`config.mk`:
```
export PLATFORM = ihp-sg13g2
export DESIGN_NAME = relm_fifo_mc_io
export DESIGN_NICKNAME = d
export VERILOG_FILES = /design/src/rtl/relm_fifo_mc_io.sv
export SDC_FILE = /design/constraint.sdc
export NUM_CORES = 1
export LEC_CHECK = 0
export BUFFER_PORTS_ARGS = -buffer_cell sg13g2_buf_1
export CAP_MARGIN = 5
export CORE_MARGIN = 35
export CORE_UTILIZATION = 25
export CTS_CLUSTER_SIZE = 6
export DETAILED_ROUTE_END_ITERATION = 7
export REMOVE_ABC_BUFFERS = 1
export SYNTH_ARGS = -nofsm -noshare
export SYNTH_HDL_FRONTEND = slang
export SYNTH_SLANG_ARGS = --single-unit
```
`constraint.sdc`:
```
create_clock -name clk -period 1.65 [get_ports clk]
set_input_delay 0.165 -clock clk [delete_from_list [all_inputs] [get_ports clk]]
set_output_delay 0.165 -clock clk [all_outputs]
set_load 0.01 [all_outputs]
```
`src/rtl/relm_fifo_mc_io.sv`:
```
// Multi-channel FIFO bridge between ReLM PUSH ports and POP ports.
// Each channel is an independent first-word-fall-through FIFO with status, peek and clear commands.
module relm_fifo_mc_io #(
  parameter int NCH   = 2,
  parameter int WAD   = 4,
  parameter int WD    = 32,
  parameter int AFULL = 12
) (
  input  logic                  clk,
  input  logic                  rst_n,
  input  logic [NCH*(WD+1)-1:0] push_d,
  output logic [NCH-1:0]        push_retry,
  input  logic [NCH*(WD+1)-1:0] pop_d,
  output logic [NCH*(WD+1)-1:0] pop_q
);

  localparam int             DEPTH   = 1 << WAD;
  localparam logic [WAD:0]   DEPTH_C = {1'b1, {WAD{1'b0}}};
  localparam logic [WAD:0]   AFULL_C = (WAD+1)'(AFULL);
  localparam logic [1:0]     CMD_STATUS = 2'b00;
  localparam logic [1:0]     CMD_POP    = 2'b01;
  localparam logic [1:0]     CMD_PEEK   = 2'b10;
  localparam logic [1:0]     CMD_CLEAR  = 2'b11;

  for (genvar c = 0; c < NCH; c++) begin : g_ch
    logic [WD-1:0]  mem_q [DEPTH];
    logic [WAD-1:0] rd_q, rd_d;
    logic [WAD-1:0] wr_q, wr_d;
    logic [WAD:0]   cnt_q, cnt_d;

    logic           push_v_s;
    logic [WD-1:0]  push_data_s;
    logic           cmd_v_s;
    logic [1:0]     cmd_s;
    logic           cmd_unused_s;
    logic           empty_s, full_s, afull_s;
    logic           pop_ok_s, clr_s, push_rty_s, push_ok_s;
    logic [WD-1:0]  status_s;
    logic [WD-1:0]  head_s;
    logic [WD:0]    pop_word_s;

    assign push_v_s     = push_d[c*(WD+1)+WD];
    assign push_data_s  = push_d[c*(WD+1) +: WD];
    assign cmd_v_s      = pop_d[c*(WD+1)+WD];
    assign cmd_s        = pop_d[c*(WD+1) +: 2];
    assign cmd_unused_s = ^pop_d[c*(WD+1)+2 +: WD-2];

    assign empty_s = (cnt_q == {(WAD+1){1'b0}});
    assign full_s  = (cnt_q == DEPTH_C);
    assign afull_s = (cnt_q >= AFULL_C);
    assign head_s  = mem_q[rd_q];

    // A pop that would remove a word frees a slot in the same cycle, so a full channel can still accept.
    assign pop_ok_s   = cmd_v_s & (cmd_s == CMD_POP) & ~empty_s;
    assign clr_s      = cmd_v_s & (cmd_s == CMD_CLEAR);
    assign push_rty_s = push_v_s & (clr_s | (full_s & ~pop_ok_s));
    assign push_ok_s  = push_v_s & ~push_rty_s;

    // Status word layout: flags in the top bits, occupancy in the low bits.
    always_comb begin
      status_s           = {WD{1'b0}};
      status_s[WAD:0]    = cnt_q;
      status_s[WD-1]     = empty_s;
      status_s[WD-2]     = full_s;
      status_s[WD-3]     = afull_s;
    end

    // POP-port response, forced to zero while reset is asserted.
    always_comb begin
      pop_word_s = {(WD+1){1'b0}};
      if (!rst_n) begin
        pop_word_s = {(WD+1){1'b0}};
      end else if (cmd_v_s) begin
        case (cmd_s)
          CMD_STATUS, CMD_CLEAR: pop_word_s = {1'b0, status_s};
          CMD_POP, CMD_PEEK: begin
            if (empty_s) begin
              pop_word_s = {1'b1, {WD{1'b0}}};
            end else begin
              pop_word_s = {1'b0, head_s};
            end
          end
          default: pop_word_s = {(WD+1){1'b0}};
        endcase
      end else begin
        pop_word_s = {(WD+1){1'b0}};
      end
    end

    assign pop_q[c*(WD+1) +: WD+1] = pop_word_s;
    assign push_retry[c]           = rst_n & push_rty_s;

    // Pointer and occupancy update; clear overrides any concurrent push or pop.
    always_comb begin
      rd_d  = rd_q;
      wr_d  = wr_q;
      cnt_d = cnt_q;
      if (clr_s) begin
        rd_d  = {WAD{1'b0}};
        wr_d  = {WAD{1'b0}};
        cnt_d = {(WAD+1){1'b0}};
      end else begin
        if (push_ok_s) begin
          wr_d = wr_q + WAD'(1);
        end else begin
          wr_d = wr_q;
        end
        if (pop_ok_s) begin
          rd_d = rd_q + WAD'(1);
        end else begin
          rd_d = rd_q;
        end
        cnt_d = cnt_q + (WAD+1)'(push_ok_s) - (WAD+1)'(pop_ok_s);
      end
    end

    // Control state registers.
    always_ff @(posedge clk or negedge rst_n) begin
      if (!rst_n) begin
        rd_q  <= {WAD{1'b0}};
        wr_q  <= {WAD{1'b0}};
        cnt_q <= {(WAD+1){1'b0}};
      end else begin
        rd_q  <= rd_d;
        wr_q  <= wr_d;
        cnt_q <= cnt_d;
      end
    end

    // Storage array; contents need no reset since occupancy gates every read.
    always_ff @(posedge clk) begin
      if (push_ok_s) begin
        mem_q[wr_q] <= push_data_s;
      end
    end
  end

endmodule
```
* Word-level counts from Yosys, hierarchy flattened *
Memory sizes are Yosys's and may differ from the RTL's.
Index checks and enable logic that the tools add are counted.

word-level totals
  flip-flop bits (word level) = 26
  bits in latches = 0
  RAM bits = 1024
  ROM bits = 0
  bits of input ports = 134
  output and inout bits = 68
  logic and storage cells = 82
  memories kept = 2

cells by class
  add/subtract/negate cells = 8
  $mul = 0
  div/mod/pow operators = 0
  $lt $le $gt $ge = 2
  equal/unequal tests = 8
  shift operators = 0
  multiplexer cells = 22
  bitwise gates (word level) = 22
  reduce and logical (&&, ||, !) cells = 12

memories
  name           words  width  read ports  clocked after memory_dff  wr ports  RTL line  text
  g_ch[0].mem_q  16     32     1           0                         1         26        logic [WD-1:0] mem_q [DEPTH];
  g_ch[1].mem_q  16     32     1           0                         1         26

operator list
  cell                   count
  $mux W33               6
  $pmux W33 S2           2
  $mux W4                8
  $add A4 B1 Y4 const B  4
  $and A1 B1 Y1          14
  $add A5 B1 Y5          2
  $eq A5 B5 Y1 const B   2
  $ge A5 B4 Y1 const B   2
  $logic_not A5 Y1       2
  $mux W5                2
  $sub A5 B1 Y5          2
  $eq A2 B2 Y1 const B   4
  $reduce_bool A2 Y1     4
  $reduce_or A2 Y1       4
  $not A1 Y1             6
  $eq A2 B1 Y1 const B   2
  $logic_not A2 Y1       2
  $mux W1                4
  $or A1 B1 Y1           2

* Depth between registers and ports, before layout *
Gate-level depths: netlist of run 1.

  word-level depth = 12
  gate-level depth with buffers = 10

* Worst setup path before layout of run 1 *
No wires, ideal clock.

  path kind = register to register
  start point = register g_ch[0].cnt_q[3]
  end point = memory g_ch[0].mem_q[7][14]
  library setup time = 122 ps
  data arrival time = 1259 ps
  data required time = 1528 ps
  setup slack = 269 ps
  stages on the path, launching flop included = 11
  cells stage by stage = dfrbpq_1 buf_16 nor4_2 nand3_1 buf_4 and4_2 buf_8 nand4_1 buf_8 buf_16 mux2_1

between the ends
  word-level cells in the longest chain between the ends = 11

ends and longest elaborated chain
  element                            RTL line  text
  start, declared                    29        logic [WAD:0] cnt_q, cnt_d;
  start signal, assigned             122       cnt_q <= {(WAD+1){1'b0}};
  start signal, assigned             126       cnt_q <= cnt_d;
  $logic_not A5 Y1                   48        assign empty_s = (cnt_q == {(WAD+1){1'b0}});
  $not A1 Y1                         54        assign pop_ok_s = cmd_v_s & (cmd_s == CMD_POP) & ~empty_s;
  $and A1 B1 Y1                      54
  $not A1 Y1                         56        assign push_rty_s = push_v_s & (clr_s | (full_s & ~pop_ok_s));
  $and A1 B1 Y1 (*)                  56
  $or A1 B1 Y1 (*)                   56
  $and A1 B1 Y1 (*)                  56
  $not A1 Y1 (*)                     57        assign push_ok_s = push_v_s & ~push_rty_s;
  $and A1 B1 Y1 (*)                  57
  $mux W1 (*)                        132       if (push_ok_s) begin
  $mux W1 (implied by the code) (*)  133       mem_q[wr_q] <= push_data_s;
  end, declared                      26

Every way passes the cells marked *; elsewhere a longest branch is shown, timed or not.

* Worst setup path after layout of run 1 *
  start point = register g_ch[1].rd_q[0]
  end point = output port pop_q[55]

between the ends
  word-level cells in the longest chain between the ends = 5

ends and longest elaborated chain
  element                 RTL line  text
  start, declared         27        logic [WAD-1:0] rd_q, rd_d;
  start signal, assigned  120       rd_q <= {WAD{1'b0}};
  start signal, assigned  124       rd_q <= rd_d;
  $mem_v2 Z16 W32         -
  $mux W33                77        if (empty_s) begin
  $pmux W33 S2            74        case (cmd_s)
  $mux W33                73        end else if (cmd_v_s) begin
  $mux W33                71        if (!rst_n) begin
  end, declared           14        output logic [NCH*(WD+1)-1:0] pop_q

No other way between the ends.

==> impl_results.md, run 1 <==
* Post-synth top flop: dfrbpq_1
* Residual DRC count at 0
* GPL Wtd Cong at slightly below 0.5
* Detailed Place HPWL at 132,000 um
* H-tree levels at 5
* Complex-gate fraction of the synthesized area at 0.0222
* Final wirelength at 183,000 um
* Hold violation count in the final report at 0
* Peak Freq at approximately 530 MHz
* Placement Setup Slack at -0.103 ns
* Max-fanout violation count at 1
* Worst-path maximum fanout at 8
* Tot Pwr at 112 mW
* Arr. time, crit path at 1.72 ns
* Root buffer cell: buf_16
* TritonCTS Buffers at between 200 and 250
* Minimum clock period at approximately 1.9 ns
* Gate Count Post-Synth at between 3,000 and 4,000
* Worst slew pin tran at 0.378 ns
* Max-slew violations at 0
* YS warnings at 1
* Die area at 461,000 um2
* GR Util Metal2 at 0.120
* Layout Nets at slightly above 5,000
* Post-Synthesis Mean Instance Area at 27.5 um2
* Sequential area share after synthesis at 0.555
* CTS sink count at 1,050
* Fin crit share at 1.14
* Fraction of layout cells with a size suffix above 1 at 0.152
* Hold crit path type: input port to flop
* Total grt overflow at 0
* PD cells at 956 nW/um2
* Total GRT Usage at 0.0500
* Well tap count at 0
* GR Util Metal4 at 0
* Nature of the critical path endpoint: output port
* Simple-Gate Fraction of Synth Area at 0.0315
* Clock Tree Buf Depth at 4
* Min Hold Slack at 0.105 ns
* Fin util at 0.319
* Fin Clk Skew at 0.0140 ns
* Die height at just under 700 um
* Initial DRC Count at 1,389
* Filler Cell Count at 22,600
* Reg clk slew, reported paths at 0.02 ns
* Req. time, crit path at 1.48 ns
* First-pass GRT wire length at ~270,000 um
* Critical path launch point type: flop
* Synth-to-layout area growth at 26.5%
* # IOs at 202
* Cell variety after synth at 39
* Mux share of post-synthesis cell area at 0.314
* Largest family of logic cells by synthesized area: multiplexers
* Core Area at 368,000 um2
* Status: finished, violations left
* Relative max-transition margin at 0.849
* Final setup margin at -0.236 ns
* Vias per cell at 5.97
* Setup-failing EPs final at 65
* Seq. cell area at 51,500 um2
* Post-synthesis register bit count at 1,050
* Antenna violations before repair at 6
* Synth area leaders: dfrbpq_1, mux2_1, mux4_1
* Share of the synthesized area in the top cell type at 0.555
* Leak at 16,700 nW
* VDD IR-drop max at 0.0317 V
* Ant diodes at 0
* Initial Util at 0.252
* Failing checks: max-fanout violations, negative setup slack
* CTS tree: done
* Skew-Pair Late Insertion Delay at 0.44 ns
* Multi-input logic area at 34,500 um2
* Mapped cell area at 92,600 um2
* Max-cap violations at 0
* Drt first pass iters at 4
* Setup CP Type: flop to output port
* PortBufs at about 140
* Vias in the first global route at about 33,000
* Most frequent cell after synthesis: mux2_1
* Unrepaired setup endpoints after global routing: yes
* Chip width at 679 um
* GRT Metal3 Usage at 0.0828
* Largest net degree at the start of global routing at 17
* GRT Max-Usage Layer: Metal2
* Xor/xnor share of the synthesized area at 0.00157
* Final ANT Viol Nets at 0
* Synth top cells by count: mux2_1, dfrbpq_1, mux4_1
* Row cnt at 160
* Routed via count at approximately 30,000
* WL per Instance at approximately 36 um
* Area leader, netlist: dfrbpq_1
==> state kept, by name, indices dropped and copies added, names as in the netlist <==
register	flops
g_ch.cnt_q	10
g_ch.mem_q	1024
g_ch.rd_q	8
g_ch.wr_q	8
==> stage by stage <==
| step | TNS (ns) | area (um2) | instances |
|---|---|---|---|
| CTS | -20.10 | 116000 | 5036 |
| floorplan | -584.60 | 93200 | 3972 |
| global placement | -1.16 | 101000 | 4680 |
| global route | -25.23 | 117000 | 5080 |
| detailed placement | -1.70 | 101000 | 4680 |
| finish | -9.61 | 117000 | 5080 |
==> final timing paths <==
check,to,from,slack [ns],cells past startpoint
max,pop_q[55],g_ch[1].rd_q[0],-0.24,9
min,g_ch[1].rd_q[3],pop_d[34],0.10,4
max reg2reg,g_ch[1].mem_q[1][2],g_ch[1].cnt_q[0],0.03,7
min reg2reg,g_ch[1].mem_q[11][19],g_ch[1].mem_q[11][19],0.31,1
max in group asynchronous,g_ch[1].rd_q[2],rst_n,1.02,5
min in group asynchronous,g_ch[0].cnt_q[0],rst_n,0.30,4
==> routing by layer <==
metal,vias up,wire length (um)
Metal1,15800,-
Metal5,-,50
Metal3,288,82300
Metal4,8,1800
Metal2,14300,99000
==> worst max-delay path, cell delays in order (launching register included) <==
cell and delay [ns]:
dfrbpq_2 0.24, buf_8 0.12, buf_16 0.09, buf_16 0.08, mux2_1 0.16, o21ai_1 0.10, inv_1 0.07, a221oi_1 0.18
a221oi_1 0.12, buf_2 0.13
==> cells by family (layout without fill, tap and decap cells) <==
logic type | Yosys count | count (layout)
xor gates and xnor gates | 10 | 10
and+or+nand+nor | 325 | 325
muxes | 1331 | 1331
other | 1 | 1024
AOI/OAI and AO/OA | 203 | 203
DFF | 1050 | 1050
buffers and inverters | 442 | 1137
==> placed cells by master, fill, tap and decap left out, types with 23 or more instances in the layout <==
| master | n |
|---|---|
| mux2_1 | 1082 |
| dfrbpq_1 | 1042 |
| tiehi | 1024 |
| buf_1 | 366 |
| buf_16 | 306 |
| mux4_1 | 246 |
| buf_8 | 158 |
| buf_2 | 144 |
| o21ai_1 | 74 |
| buf_4 | 68 |
| dlygate4sd3_1 | 64 |
| nor2_1 | 53 |
| a22oi_1 | 45 |
| a21oi_1 | 43 |
| nand2_1 | 41 |
| nand2b_1 | 41 |
| and2_1 | 40 |
| inv_1 | 27 |
| nand3_1 | 23 |
==> report_power, final <==
part           switching (mW)  internal, mW
combinational            9.59          17.8
sequential               3.97          50.2
clock                    9.16          21.2
total                    22.7          89.3
==> final cells by class <==
cell class	count	share of cell area
Clock buffer	242	0.0935
Clock inverter	2	0.000108
Inverter	29	0.00142
Multi-Input combinational cell	1869	0.294
Sequential cell	1050	0.439
Tie cell	1024	0.0634
Timing Repair Buffer	864	0.108
==> timing repair <==
action / CTS / global route
hold buffers: 63 / 1
pin swaps: 62 / 92
resized for setup: 336 / 120
setup buffers: 53 / 53
hold endpoints to repair: 476 / 16
setup endpoints to repair: 87 / 163
No activity file was read; power rests on OpenSTA's default activity.
==> inputs of run 2 (changes only) <==
--- a/config.mk
+++ b/config.mk
@@ -5,6 +5,7 @@
 export SDC_FILE = /design/constraint.sdc
 export NUM_CORES = 1
 export LEC_CHECK = 0
+export ABC_CLOCK_PERIOD_IN_PS = 1650
 export BUFFER_PORTS_ARGS = -buffer_cell sg13g2_buf_1
 export CAP_MARGIN = 5
 export CORE_MARGIN = 35
@@ -15,3 +16,4 @@
 export SYNTH_ARGS = -nofsm -noshare
 export SYNTH_HDL_FRONTEND = slang
 export SYNTH_SLANG_ARGS = --single-unit
+export TNS_END_PERCENT = 1
==> impl_results.md, run 2 (synthesized netlist as in run 1, its figures left out) <==
* Status: finished, violations left
* Failing checks: max-fanout violations, negative setup slack
* Total grt overflow at 0
* Hold violation count in the final report at 0
* Max-slew violations at 0
* # IOs at 202
* Well tap count at 0
* Most common cell after layout, fill and taps aside: mux2_1
* CTS sink count at 1,050
* Chip width at 679 um
* Req. time, crit path at 1.48 ns
* Minimum clock period at roughly 1.9 ns
* Vias per cell at 5.98
* Setup CP Type: flop to output port
* Metal4 WL at ~1500 um
* GPL Wtd Cong at 0.489
* Final ANT Viol Nets at 0
* Initial DRC Count at 1,283
* Detailed Place HPWL at 132,000 um
* Worst-path maximum fanout at 8
* Peak Freq at ~530 MHz
* Row cnt at 160
* CTS tree: done
* WL per Instance at around 36 um
* Root buffer cell: buf_16
* Skew-Pair Late Insertion Delay at 0.45 ns
* Max-cap violations at 0
* Antenna violations before repair at 6
* Nature of the critical path endpoint: output port
* Fin crit share at 1.15
* Largest net degree at the start of global routing at 17
* Metal2 WL at 97,200 um
* Routed via count at 29,900
* Hold crit path type: input port to flop
* DR WL Metal3 at 81,600 um
* Arr. time, crit path at 1.74 ns
* Unrepaired setup endpoints after global routing: yes
* Setup-failing EPs final at 65
* H-tree levels at 5
* Commonest non-fill, non-tap cells in the layout: mux2_1, dfrbpq_1, tiehi
* Die area at 461,000 um2
* Vias in the first global route at 32,900
* Critical path launch point type: flop
* Worst r2r path cells at 7
* Residual DRC count at 0
* Drt first pass iters at 5
* Worst hold stages at 4
* Die height at 679 um
* Worst slew pin tran at 0.372 ns
* TritonCTS Buffers at 225
* Layout Nets at 5,115
* Clock Tree Buf Depth at 4
* Fin Clk Skew at 0.0161 ns
* Final wirelength at 180,000 um
* Final setup margin at -0.252 ns
* Reg with most FFs: g_ch.mem_q
* First-pass GRT wire length at between 200,000 and 300,000 um
* Max reg flops at between 1,000 and 1,500
* Reg clk slew, reported paths at 0.02 ns
* PortBufs at between 100 and 150
* Largest registers: g_ch.mem_q (1024), g_ch.cnt_q (10)
* Total GRT Usage at 0.0494
* Initial Util at 0.252
* Placement Setup Slack at -0.103 ns
* Leak at 16,800 nW
* Relative max-transition margin at 0.852
* Synth-to-layout area growth at 23.3%
* Fraction of layout cells with a size suffix above 1 at 0.130
* Min Hold Slack at 0.0972 ns
* Max-fanout violation count at 1
* VDD IR-drop max at 0.0298 V
* Core Area at 368,000 um2
* PD cells at roughly 960 nW/um2
-- run 2: area by class of cell --
type | instances | area [um2]
Fill cell | 22800 | 254000
Sequential cell | 1050 | 51500
Multi-Input combinational cell | 1869 | 34300
Antenna cell | 1 | 5.44
Clock inverter | 2 | 12.7
Inverter | 29 | 165
Timing Repair Buffer | 782 | 9900
Tie cell | 1024 | 7430
Clock buffer | 242 | 11000
-- run 2: final timing paths --
kind                                             from                    end  slack (ns)
worst max-delay path                  g_ch[1].rd_q[1]              pop_q[62]       -0.25
worst min-delay path                        pop_d[34]        g_ch[1].rd_q[3]         0.1
worst max register to register       g_ch[1].cnt_q[0]   g_ch[1].mem_q[6][11]        0.10
worst min register to register  g_ch[1].mem_q[11][19]  g_ch[1].mem_q[11][19]        0.31
max in group asynchronous                       rst_n        g_ch[1].wr_q[1]        1.03
min in group asynchronous                       rst_n       g_ch[0].cnt_q[0]        0.30
-- run 2: where the power goes --
part | internal [mW] | switching [mW]
Sequential | 50.2 | 3.95
Combinational | 16.0 | 9.11
Clock | 21.2 | 9.14
-- run 2: routing by layer --
metal / vias up / GRT usage / share of wire
Metal3: 254 / 0.0824 / 0.45
Metal2: 14000 / 0.118 / 0.54
Metal1: 15600 / - / -
Metal5: - / 0 / 0.00028
Metal4: 8 / 0 / 0.0082
-- run 2: metrics by stage --
| stage | TNS, ns | cells | total power, mW | instance area [um2] | utilization |
|---|---|---|---|---|---|
| after detailed placement | -1.70 | 4680 | 78.3 | 101000 | 0.274 |
| after global routing | -24.54 | 4998 | 114 | 114000 | 0.311 |
| final | -8.82 | 4999 | 110 | 114000 | 0.311 |
| after global placement | -1.16 | 4680 | 77.7 | 101000 | 0.274 |
| after floorplan | -584.60 | 3972 | 71.9 | 93200 | - |
| after CTS | -25.47 | 4991 | 109 | 113000 | 0.308 |
-- run 2: critical path: stages (launching register included) --
cell,delay (ns)
dfrbpq_2,0.27
buf_8,0.14
buf_8,0.09
mux4_1,0.12
mux4_1,0.19
a22oi_1,0.30
inv_1,0.08
buf_1,0.11
-- run 2: timing repair --
action,in CTS,in global routing
hold buffers,63,1
setup buffers,5,7
gates resized for setup,71,142
hold endpoints to repair,476,6
endpoints found under the setup margin,87,110
pin swaps,13,27
